===== src/rtl/tug_of_war_match.sv =====
// Tug-of-war playfield with multi-round match scoring.
// A one-hot rope LED moves toward the pressing player; pulling it off an end
// scores a point, the rope holds at that end for HOLD_CYCLES edges, then
// recentres. The first player to WIN_SCORE points ends the match until reset.
module tug_of_war_match #(
  parameter int NUM_LEDS    = 9,
  parameter int START_POS   = 4,
  parameter int SCORE_W     = 3,
  parameter int WIN_SCORE   = 7,
  parameter int HOLD_CYCLES = 4
) (
  input  logic                clk,
  input  logic                reset,
  input  logic                Rin,
  input  logic                Lin,
  output logic [NUM_LEDS-1:0] LED,
  output logic [SCORE_W-1:0]  left_score,
  output logic [SCORE_W-1:0]  right_score,
  output logic                point_l,
  output logic                point_r,
  output logic                match_over,
  output logic                match_winner
);

  localparam int HOLD_W = (HOLD_CYCLES > 1) ? $clog2(HOLD_CYCLES) : 1;
  localparam logic [HOLD_W-1:0]   HOLD_LAST = HOLD_W'(HOLD_CYCLES - 1);
  localparam logic [SCORE_W-1:0]  WIN       = SCORE_W'(WIN_SCORE);
  localparam logic [NUM_LEDS-1:0] START_LED = {{(NUM_LEDS-1){1'b0}}, 1'b1} << START_POS;

  typedef enum logic [1:0] {
    PLAY       = 2'd0,
    POINT      = 2'd1,
    MATCH_OVER = 2'd2
  } state_t;

  state_t              state, state_n;
  logic [HOLD_W-1:0]   hold, hold_n;
  logic [NUM_LEDS-1:0] led_n;
  logic [SCORE_W-1:0]  left_n, right_n;
  logic [SCORE_W-1:0]  left_inc, right_inc;
  logic                point_l_n, point_r_n;
  logic                over_n, winner_n;
  logic                pull_r, pull_l;

  // Simultaneous presses cancel; only a lone press moves the rope.
  assign pull_r    = Rin & ~Lin;
  assign pull_l    = Lin & ~Rin;
  assign left_inc  = left_score + 1'b1;
  assign right_inc = right_score + 1'b1;

  // State register and all registered outputs; reset overrides every state.
  always_ff @(posedge clk) begin
    if (reset) begin
      state        <= PLAY;
      hold         <= '0;
      LED          <= START_LED;
      left_score   <= '0;
      right_score  <= '0;
      point_l      <= 1'b0;
      point_r      <= 1'b0;
      match_over   <= 1'b0;
      match_winner <= 1'b0;
    end else begin
      state        <= state_n;
      hold         <= hold_n;
      LED          <= led_n;
      left_score   <= left_n;
      right_score  <= right_n;
      point_l      <= point_l_n;
      point_r      <= point_r_n;
      match_over   <= over_n;
      match_winner <= winner_n;
    end
  end

  // Next-state and next-output logic: move, score, hold, or stay frozen.
  always_comb begin
    state_n   = state;
    hold_n    = hold;
    led_n     = LED;
    left_n    = left_score;
    right_n   = right_score;
    point_l_n = 1'b0;
    point_r_n = 1'b0;
    over_n    = match_over;
    winner_n  = match_winner;
    case (state)
      PLAY: begin
        if (pull_r) begin
          if (LED[0]) begin
            // Rope already at the right end: score, LED stays put.
            right_n   = right_inc;
            point_r_n = 1'b1;
            if (right_inc == WIN) begin
              state_n  = MATCH_OVER;
              over_n   = 1'b1;
              winner_n = 1'b0;
            end else begin
              state_n = POINT;
              hold_n  = '0;
            end
          end else begin
            led_n = LED >> 1;
          end
        end else if (pull_l) begin
          if (LED[NUM_LEDS-1]) begin
            left_n    = left_inc;
            point_l_n = 1'b1;
            if (left_inc == WIN) begin
              state_n  = MATCH_OVER;
              over_n   = 1'b1;
              winner_n = 1'b1;
            end else begin
              state_n = POINT;
              hold_n  = '0;
            end
          end else begin
            led_n = LED << 1;
          end
        end
      end
      POINT: begin
        // Presses are dropped here; recentre on the HOLD_CYCLES-th edge.
        if (hold == HOLD_LAST) begin
          led_n   = START_LED;
          state_n = PLAY;
          hold_n  = '0;
        end else begin
          hold_n = hold + 1'b1;
        end
      end
      MATCH_OVER: begin
        // Terminal until reset.
      end
      default: begin
        state_n = PLAY;
        led_n   = START_LED;
      end
    endcase
  end

endmodule


===== config.mk =====
export PLATFORM = ihp-sg13g2
export DESIGN_NAME = tug_of_war_match
export DESIGN_NICKNAME = d
export VERILOG_FILES = /design/src/rtl/tug_of_war_match.sv
export SDC_FILE = /design/constraint.sdc
export NUM_CORES = 1
export LEC_CHECK = 0
export BUFFER_PORTS_ARGS = -buffer_cell sg13g2_buf_2
export CAP_MARGIN = 20
export CORE_MARGIN = 20
export CORE_UTILIZATION = 35
export CTS_CLUSTER_DIAMETER = 120
export CTS_CLUSTER_SIZE = 5
export DETAILED_ROUTE_END_ITERATION = 10
export GPL_TIMING_DRIVEN = 0
export PLACE_DENSITY = 0.57
export REMOVE_ABC_BUFFERS = 1
export SETUP_SLACK_MARGIN = 0.4
export SYNTH_ARGS = -nofsm -noshare
export SYNTH_HDL_FRONTEND = slang
export SYNTH_SLANG_ARGS = --single-unit

===== constraint.sdc =====
create_clock -name clk -period 1.05 [get_ports clk]
set_input_delay 0.0525 -clock clk [delete_from_list [all_inputs] [get_ports clk]]
set_output_delay 0.0525 -clock clk [all_outputs]
set_load 0.01 [all_outputs]

# Word-level counts from Yosys, hierarchy flattened
# Cells that the tools add are included.
# Widths: inputs -> output; s select.
# word_totals
elab_cells,85
mem_bits_ro,0
mem_count,0
ramBits,0
latchBits,0
reg_bits,23
in_bits,4
output_inout_bits,19
# op_classes
n_lt_le_gt_ge,0
n_div,0
n_mul,0
eq_ne,15
add_sub_neg,3
reduce_logical,15
muxes,33
shifts,0
bitwise,8
# op_table
cell,n
$mux 9,5
$mux 2,14
$pmux 9 s3,1
$ne 3x3->1 const B,7
$reduce_and 4->1,3
$reduce_and 6->1,2
$mux 1,11
$reduce_and 5->1,2
$reduce_bool 2->1,4
$add 3x1->3 const B,2
$eq 3x3->1 const B,2
$not 1->1,6
$pmux 2 s3,1
$eq 2x2->1 const B,2
$ne 2x2->1 const B,2
$pmux 2 s2,1
$reduce_or 4->1,1
$reduce_and 3->1,1
$reduce_or 3->1,1
$add 2x1->2 const B,1
$and 1x1->1,2
$eq 2x1->1 const B,1
$logic_not 2->1,1
$ne 2x1->1 const B,1

# Depth between registers and ports, before layout
# Gate-level depths: netlist of run 1.
# logic_depth
word_depth,7
ltp_mapped,5
depth_no_buf,4

# Least setup slack after synthesis of run 1
# Ideal clock, no wire load.
# synth_path
path_kind,flip-flop to flip-flop
from,register state[1]
to,register LED[4]
setup_ns,0.122
required_time_ns,0.928
n_path_buf,0
stages_incl_launch_ff,5
setup_slack_ns,0.065
period_less_slack_ns,0.985
arrival_time_ns,0.863
cell_sequence,dfrbpq_1 > nor2_2 > a22oi_1 > a21oi_2 > mux2_1
# synth_via
elab_chain_cells,3
elab_cells_between_ends,10
cone_classes,6 x eq/ne; 1 x mux; 1 x bitwise; 2 x reduce/logical
# synth_lines
item,line_no,rtl
from (decl),36,"state_t state, state_n;"
from (signal assigned),64,state <= state_n;
$eq 2x1->1 (tied with other cells),87,case (state)
$ne 2x2->1 (no line) (tied with other cells),--,
$reduce_and 5->1 (no line),--,
to (signal assigned),66,LED <= led_n;
to (decl),16,"output logic [NUM_LEDS-1:0] LED,"
# Parallel ways exist; a longest one is shown, timed or not.
# A chain may end at the register's enable or synchronous reset.

# Final worst setup path of run 1
# layout_path
from,register state[0]
to,register LED[0]
# layout_via
elab_chain_cells,3
elab_cells_between_ends,9
cone_classes,5 x eq/ne; 1 x mux; 1 x bitwise; 2 x reduce/logical
# layout_lines
item,line_no
$eq 2x1->1 (tied with other cells),87
$ne 2x2->1 (no line) (tied with other cells),--
$reduce_and 4->1 (no line),--
# Parallel ways exist; a longest one is shown, timed or not.

==> impl_metrics.tcl, run 1 <==
set metrics [dict create \
    clkTransAtPathRegs_ps 40 \
    drive_gt1_share_pct 30.93 \
    fillCellCount 378 \
    slowest_stage "dfrbpq_2" \
    cts_tree "built" \
    diodes 0 \
    grt_pass1_wl_um 7826 \
    first_global_vias 1282 \
    synth_area_um2 2357 \
    numCtsBuffers 5 \
    start_kind "register" \
    peakVddDrop_mv 4.648 \
    grt_setup_unrepaired "true" \
    dp_hpwl_um 3417 \
    cp_cell_sequence "nor2_2 -> a22oi_1 -> or3_2 -> a221oi_1" \
    grt-ovfl-total 0 \
    ant_nets 0 \
    final_cells 236 \
    power_density_nw_per_um2 518.9 \
    cts_htree_levels 2 \
    criticalPathCategory "register to register" \
    drv_fanout 0 \
    routedWlPerCell_um 21.69 \
    hold_path_class "primary input to register" \
    vias 1291 \
    routabilityCongestion 0.4880 \
    fin_crit_ps 929.0 \
    final_nets 241 \
    start_util_pct 36.39 \
    fp.dieW_um 122.1 \
    yosys_register_bits 23 \
    vias_per_cell 5.470 \
    crit_path_end_kind "register" \
    clk-insertion-delay-late_ps 200 \
    drc_errors 0 \
    synth-warning-count 1 \
    status "complete, no violations" \
    hold_buffers 0 \
    core_um2 6477 \
    tns_ps 0 \
    std_cell_rows 21 \
    cp_num_buf_inv 0 \
    cap_viol_max_count 0 \
    finalHoldViolations 0 \
    path_max_fanout 6 \
    cpLargestDelayFamily "simple AND/OR/NAND/NOR gates" \
    crit_arrival_ps 990 \
    yosysUniqueCellTypes 28 \
    clock-sinks 23 \
    io-pin-count 23 \
    slowest_delay_ps 220 \
    root_buffer "buf_4" \
    firstDrtPassIters 4 \
    die_h_um 122.1 \
    p_leak_nw 215.2 \
    synth_seq_area_share_pct 47.81 \
    area_growth_pct 40.72 \
    die_area_um2 14900 \
    reg2reg_slack_ps 120 \
    routed_wl_um 5119 \
    antenna_found_initial 0 \
    critical_path_required_ps 1110 \
    maxSlewHeadroom_pct 92.21 \
    drtIter0Drc 62 \
    placed_cells_incl_taps 193 \
    setup_viol 0 \
    tightest_slew_ps 195.2 \
    syn_inst 146 \
    period_share_pct 88.48 \
    slew_viol_final 0 \
    gr-usage-all-layers_pct 4.815 \
    final.setup_skew_ps 3.371 \
    syn-mean-instance-area_um2 16.14 \
    tap_cells 0 \
    io_buffers 22 \
    max_freq_mhz 1076 \
    grt_max_degree 9 \
    cts_buffer_depth 2 \
]
-- cell usage in the layout (no fill, tap or decap), drive strengths merged --
master and n:
nand3b 5, a221oi 3, nand2 6, nor2b 8
dfrbpq 23, and2 2, nand3 17, buf 73
a21o 2, inv 11, or3 1, nor2 9
or2 3, a21oi 12, a22oi 2, nand2b 4
xnor2 4, mux2 9, nor4 2, nand4 3
tiehi 23, o21ai 6, xor2 2, nor3 6
-- metal layers --
layer	routed length [µm]	up-vias	GRT usage (%)	part of all wire (%)
Metal3	2251	25	7.921	44
Metal5	0	-	0	0
Metal1	-	687	-	-
Metal4	74	0	0	1.4
Metal2	2793	579	11.79	55
-- registers in the layout, summed over array words and instances (netlist names) --
register      cells
LED               9
left_score        3
right_score       3
hold              2
state             2
match_over        1
match_winner      1
point_l           1
point_r           1
-- Yosys cell counts (all sizes together) --
master / count / area [µm²]
dfrbpq: 23 / 1127
nand3: 17 / 154.2
a21oi: 12 / 114.3
inv: 10 / 54.43
mux2: 9 / 163.3
nor2: 9 / 68.95
nor2b: 8 / 72.58
buf: 6 / 47.17
nand2: 6 / 43.55
nor3: 6 / 54.43
o21ai: 6 / 54.43
nand3b: 5 / 63.50
nand2b: 4 / 36.29
xnor2: 4 / 58.06
a221oi: 3 / 43.55
nand4: 3 / 32.66
or2: 3 / 30.84
a21o: 2 / 25.40
a22oi: 2 / 21.70
and2: 2 / 18.14
nor4: 2 / 21.77
xor2: 2 / 29.03
or3: 1 / 14.52
tiehi: 1 / 7.258
-- where the power goes --
part,switching [mW],total (mW),internal [mW]
clock,0.195,0.374,0.178
sequential,0.0102,1.21,1.20
combinational,0.0708,0.133,0.0626
-- through the flow --
step	hold WS [ps]	power (mW)	instance area, µm²	util (%)	worst slack [ps]
6_report	150.7	1.721	3317	51.20	121.0
2_1_floorplan	105.2	1.296	2469	-	46.86
5_1_grt	170.2	1.780	3317	51.20	62.06
4_1_cts	153.0	1.734	3144	48.54	146.1
3_3_place_gp	283.2	1.336	2669	41.20	-245.5
3_5_place_dp	283.0	1.345	2734	42.21	-188.0
-- kinds of logic (layout without fill, tap and decap cells) --
group                  Yosys count  count (layout)  share of synthesized area, %
AND/OR/NAND/NOR                 66              66                         25.94
AO/OA/AOI/OAI                   25              25                         11.01
flip-flops                      23              23                         47.81
buffers and inverters           16              84                         4.311
multiplexers                     9               9                         6.929
XOR/XNOR                         6               6                         3.695
other                            1              23                        0.3079
-- worst paths after layout --
kind,from,endpoint,cells past startpoint
setup / recovery,state[0]$_SDFFE_PP0P_,LED[0]$_SDFFE_PP0P_,4
hold / removal,reset,left_score[0]$_SDFFE_PP0P_,3
setup reg to reg,state[0]$_SDFFE_PP0P_,LED[0]$_SDFFE_PP0P_,4
hold reg to reg,match_over$_SDFFE_PP0P_,match_over$_SDFFE_PP0P_,2
-- tightest hold or removal path, stage by stage --
cell    delay [ps]
buf_2           50
buf_1          150
nor2_1          60
-- final cells by class --
| class | count | area [µm²] | area share, % |
|---|---|---|---|
| clock buffer | 5 | 72.58 | 2.188 |
| clock inverter | 1 | 5.443 | 0.1641 |
| inverter | 10 | 56.25 | 1.696 |
| multi-input combinational | 106 | 1198 | 36.11 |
| sequential | 23 | 1149 | 34.63 |
| tie | 23 | 166.9 | 5.033 |
| timing repair buffer | 68 | 669.5 | 20.19 |
-- repair_timing --
action | in CTS | in global routing
setup endpoints to repair | 23 | 30
setup buffers | 29 | 8
hold endpoints to repair | 0 | 0
pin swaps | 16 | 4
resized for setup | 28 | 20
(Power assumes the default switching activity.)
==> inputs of run 2 (changes only) <==
Settings changed: CELL_PAD_IN_SITES_DETAIL_PLACEMENT set to 1, CELL_PAD_IN_SITES_GLOBAL_PLACEMENT set to 2, PLACE_DENSITY 0.57 to 0.8.
==> impl_metrics.tcl, run 2 (synthesis gave the netlist of run 1 again) <==
set metrics [dict create \
    status "complete, no violations" \
    path_max_fanout 7 \
    fillCellCount 471 \
    drc_errors 0 \
    start_kind "register" \
    max_freq_mhz 1009 \
    io-pin-count 23 \
    setup_viol 0 \
    fp.dieW_um 122.1 \
    slew_viol_final 0 \
    final.setup_skew_ps 4.724 \
    fin_crit_ps 991.6 \
    largest_reg_flops 9 \
    criticalPathCategory "register to register" \
    hold_path_class "primary input to register" \
    die_area_um2 14900 \
    vias 1307 \
    grt_max_degree 9 \
    firstDrtPassIters 4 \
    vias_per_cell 5.585 \
    drive_gt1_share_pct 29.91 \
    diodes 0 \
    cts_htree_levels 2 \
    std_cell_rows 21 \
    tns_ps 0 \
    timing.final.ws_setup_ps 58.43 \
    routedWlPerCell_um 24.59 \
    gr-usage-all-layers_pct 5.394 \
    final_common_cell "buf_2" \
    antenna_found_initial 0 \
    final_cell_mix "buf_2, buf_1, tiehi, nand3_1, dfrbpq_1" \
    crit_path_end_kind "register" \
    tap_cells 0 \
    slowest_delay_ps 220 \
    io_buffers 22 \
    die_h_um 122.1 \
    pre_cts_slack_ps -192.0 \
    top_regs "LED x9, left_score x3, right_score x3" \
    finalHoldViolations 0 \
    dp_hpwl_um 3866 \
    critical_path_required_ps 1100 \
    cts_tree "built" \
    cp_cell_sequence "nor2_2 -> a22oi_1 -> or3_2 -> a221oi_1" \
    grt_pass1_wl_um 8676 \
    regMostFlops "LED" \
    wl_metal2_um 3378 \
    area_growth_pct 39.11 \
    grt_setup_unrepaired "true" \
    clkTransAtPathRegs_ps 50 \
    first_global_vias 1283 \
    tightest_slew_ps 228.5 \
    final_cell_area_um2 3279 \
    routed_wl_um 5755 \
    numCtsBuffers 5 \
    routabilityCongestion 0.4835 \
    cpLargestDelayFamily "compound AO/OA/AOI/OAI gates" \
    start_util_pct 36.39 \
    clock-sinks 23 \
    grt-ovfl-total 0 \
    cp_num_buf_inv 0 \
    hold_buffers 0 \
    peakVddDrop_mv 3.276 \
    wl_metal3_um 2206 \
    core_um2 6477 \
    period_share_pct 94.44 \
    cts_buffer_depth 2 \
    ant_nets 0 \
    cap_viol_max_count 0 \
    maxSlewHeadroom_pct 90.89 \
    dpl_cell_area_um2 2734 \
    wl_metal4_um 170 \
    root_buffer "buf_4" \
    p_leak_nw 191.2 \
    drv_fanout 0 \
    slowest_stage "dfrbpq_2" \
    crit_arrival_ps 1040 \
    final_nets 239 \
    drtIter0Drc 56 \
    clk-insertion-delay-late_ps 200 \
    power_density_nw_per_um2 528.5 \
]
## run 2: area by class of cell
type	count	area (µm²)	share of cell area, %
clock buffers	5	72.58	2.214
inverters	10	56.25	1.716
tie cells	23	166.9	5.091
repair buffers	66	645.9	19.70
multi-input cells	106	1185	36.14
clock inverters	1	5.443	0.1660
flip-flops and latches	23	1147	34.98
## run 2: metal layers
metal / track usage [%] / share of wire (%) / up-vias
Metal5: 0 / 0 / -
Metal4: 0.2606 / 3.0 / 0
Metal3: 7.673 / 38 / 26
Metal2: 14.53 / 59 / 599
Metal1: - / - / 682
## run 2: path summary, 6_finish.rpt
check / slack [ps] / start / end / cells past startpoint
min: 140 / reset / match_over$_SDFFE_PP0P_ / 3
min reg2reg: 300 / match_over$_SDFFE_PP0P_ / match_over$_SDFFE_PP0P_ / 2
max reg2reg: 60 / state[0]$_SDFFE_PP0P_ / LED[0]$_SDFFE_PP0P_ / 4
max: 60 / state[0]$_SDFFE_PP0P_ / LED[0]$_SDFFE_PP0P_ / 4
## run 2: worst register-to-register path: cells and delay by family, from the launching register on
| kind | cells | stage delay, ps |
|---|---|---|
| compound gates | 2 | 320 |
| flops | 1 | 220 |
| simple gates | 2 | 300 |
## run 2: through the flow
step,power (mW),std cells,util [%],hold WS [ps]
final,1.733,234,50.62,137.9
after global placement,1.337,184,41.20,282.5
after CTS,1.740,223,47.62,126.4
after global routing,1.782,234,50.62,146.2
after floorplan,1.296,162,-,105.2
after detailed placement,1.347,193,42.21,282.8
## run 2: report_power, final
group          internal, mW  total (mW)  switching [mW]
logic                0.0633       0.138          0.0748
registers              1.20        1.21         0.00978
clock network         0.179       0.382           0.203
total                  1.44        1.73           0.288
## run 2: repair_timing
action | in CTS | in global routing
pin swaps | 14 | 12
setup buffers | 24 | 11
resized for setup | 23 | 20
setup endpoints to repair | 23 | 27
==> inputs of run 3 (changes only) <==
Clock period 1.05 ns to 1.1 ns, I/O delays scaled along.
==> impl_metrics.tcl, run 3 (synthesis gave the netlist of run 1 again) <==
set metrics [dict create \
    status "complete, no violations" \
    crit_path_end_kind "register" \
    hold-worst-slack_ps 133.4 \
    io_buffers 22 \
    routabilityCongestion 0.4835 \
    max_freq_mhz 1029 \
    largest_reg_flops 9 \
    antenna_found_initial 0 \
    drc_errors 0 \
    die_area_um2 14900 \
    pre_cts_slack_ps -142.0 \
    drtIter0Drc 64 \
    crit_arrival_ps 1020 \
    multi_input_area_um2 1185 \
    fp.dieW_um 122.1 \
    wl_metal2_um 3352 \
    fin_util_pct 50.34 \
    std_cell_rows 21 \
    routed_wl_um 5726 \
    drive_gt1_share_pct 29.06 \
    slew_viol_final 0 \
    cp_num_buf_inv 0 \
    cap_viol_max_count 0 \
    critical_path_required_ps 1150 \
    peakVddDrop_mv 3.139 \
    path_max_fanout 7 \
    clk-insertion-delay-late_ps 200 \
    clkTransAtPathRegs_ps 50 \
    cp_cell_sequence "nor2_2 -> a22oi_1 -> or3_2 -> a221oi_1" \
    root_buffer "buf_4" \
    clock-sinks 23 \
    grt_setup_unrepaired "true" \
    final_common_cell "buf_1" \
    vias_per_cell 5.650 \
    fin_crit_ps 972.1 \
    final_nets 239 \
    area_growth_pct 38.34 \
    cpLargestDelayFamily "compound AO/OA/AOI/OAI gates" \
    diodes 0 \
    criticalPathCategory "register to register" \
    cts_buffer_depth 2 \
    slowest_stage "dfrbpq_2" \
    die_h_um 122.1 \
    numCtsBuffers 5 \
    grt-ovfl-total 0 \
    cts_htree_levels 2 \
    wl_metal4_um 198 \
    slowest_delay_ps 220 \
    start_kind "register" \
    io-pin-count 23 \
    seq_power_share_pct 69.9 \
    dp_hpwl_um 3866 \
    tap_cells 0 \
    final_cell_mix "buf_1, buf_2, tiehi, nand3_1, dfrbpq_1" \
    p_sw_share_pct 16.66 \
    ant_nets 0 \
    top_regs "LED x9, left_score x3, right_score x3" \
    internal_power_mw 1.379 \
    core_um2 6477 \
    maxSlewHeadroom_pct 91.55 \
    setup_viol 0 \
    clkPwrFrac_pct 22.1 \
    gr-usage-all-layers_pct 5.394 \
    firstDrtPassIters 4 \
    final.setup_skew_ps 5.344 \
    wl_metal3_um 2175 \
    seq_area_um2 1147 \
    routedWlPerCell_um 24.47 \
    fillCellCount 471 \
    finalHoldViolations 0 \
    drv_fanout 0 \
    start_util_pct 36.39 \
    first_global_vias 1283 \
    combPwrFrac_pct 8.0 \
    power_density_nw_per_um2 507.5 \
    vias 1322 \
    p_sw_uw 275.7 \
    grt_pass1_wl_um 8676 \
    grt_max_degree 9 \
    final_cells 234 \
    period_share_pct 88.37 \
    placed_cells_incl_taps 193 \
    hold_path_class "primary input to register" \
    tightest_slew_ps 211.8 \
    regMostFlops "LED" \
    timing.final.ws_setup_ps 127.9 \
    p_leak_nw 192.0 \
    cts_tree "built" \
]
run 3: cell count changes in the layout (fill, tap and decap cells not counted):
| cell | before | now |
|---|---|---|
| buf_1 | 28 | 30 |
| buf_2 | 30 | 29 |
| buf_8 | 6 | 5 |
run 3: path summary, 6_finish.rpt:
| check | start | to | slack, ps | cells after the start |
|---|---|---|---|---|
| worst max register to register | state[0]$_SDFFE_PP0P_ | LED[0]$_SDFFE_PP0P_ | 130 | 4 |
| worst max-delay path | state[0]$_SDFFE_PP0P_ | LED[0]$_SDFFE_PP0P_ | 130 | 4 |
| worst min register to register | match_over$_SDFFE_PP0P_ | match_over$_SDFFE_PP0P_ | 300 | 2 |
| worst min-delay path | reset | match_over$_SDFFE_PP0P_ | 130 | 3 |
run 3: tightest hold or removal path: cells and delay by family:
family,cells,cell delay [ps]
buffers and inverters,2,180
AO/OA/AOI/OAI,1,50
run 3: stage by stage:
step | area (µm²) | power [mW] | TNS (ps)
floorplan | 2469 | 1.237 | 0
global placement | 2669 | 1.277 | -1646
detailed placement | 2734 | 1.286 | -1006
CTS | 3084 | 1.661 | 0
global route | 3260 | 1.701 | 0
finish | 3260 | 1.655 | 0
run 3: power by group through the flow:
| stage | Clock (mW) | Sequential [mW] | Combinational (mW) |
|---|---|---|---|
| after global routing | 0.398 | 1.16 | 0.145 |
| after CTS | 0.378 | 1.16 | 0.126 |
| after global placement | 0 | 1.17 | 0.106 |
| after detailed placement | 0 | 1.17 | 0.115 |
| after floorplan | 0 | 1.17 | 0.0655 |
| final | 0.366 | 1.16 | 0.132 |
run 3: repair_timing:
item | CTS | global route
hold buffers | 0 | 0
pin swaps | 14 | 11
setup buffers | 24 | 11
setup endpoints to repair | 23 | 24
resized for setup | 23 | 17
run 3: routing by layer:
metal / global-route usage [%] / up-vias / part of all wire [%]
Metal3: 7.673 / 38 / 38
Metal4: 0.2606 / 0 / 3.5
Metal2: 14.53 / 601 / 59
Metal5: 0 / - / 0
Metal1: - / 683 / -
run 3: cell type report:
type / instances / area share [%]
tie: 23 / 5.120
clock buffer: 5 / 2.226
multi-input combinational: 106 / 36.34
clock inverter: 1 / 0.1669
timing repair buffer: 66 / 19.25
sequential: 23 / 35.17
inverter: 10 / 1.725
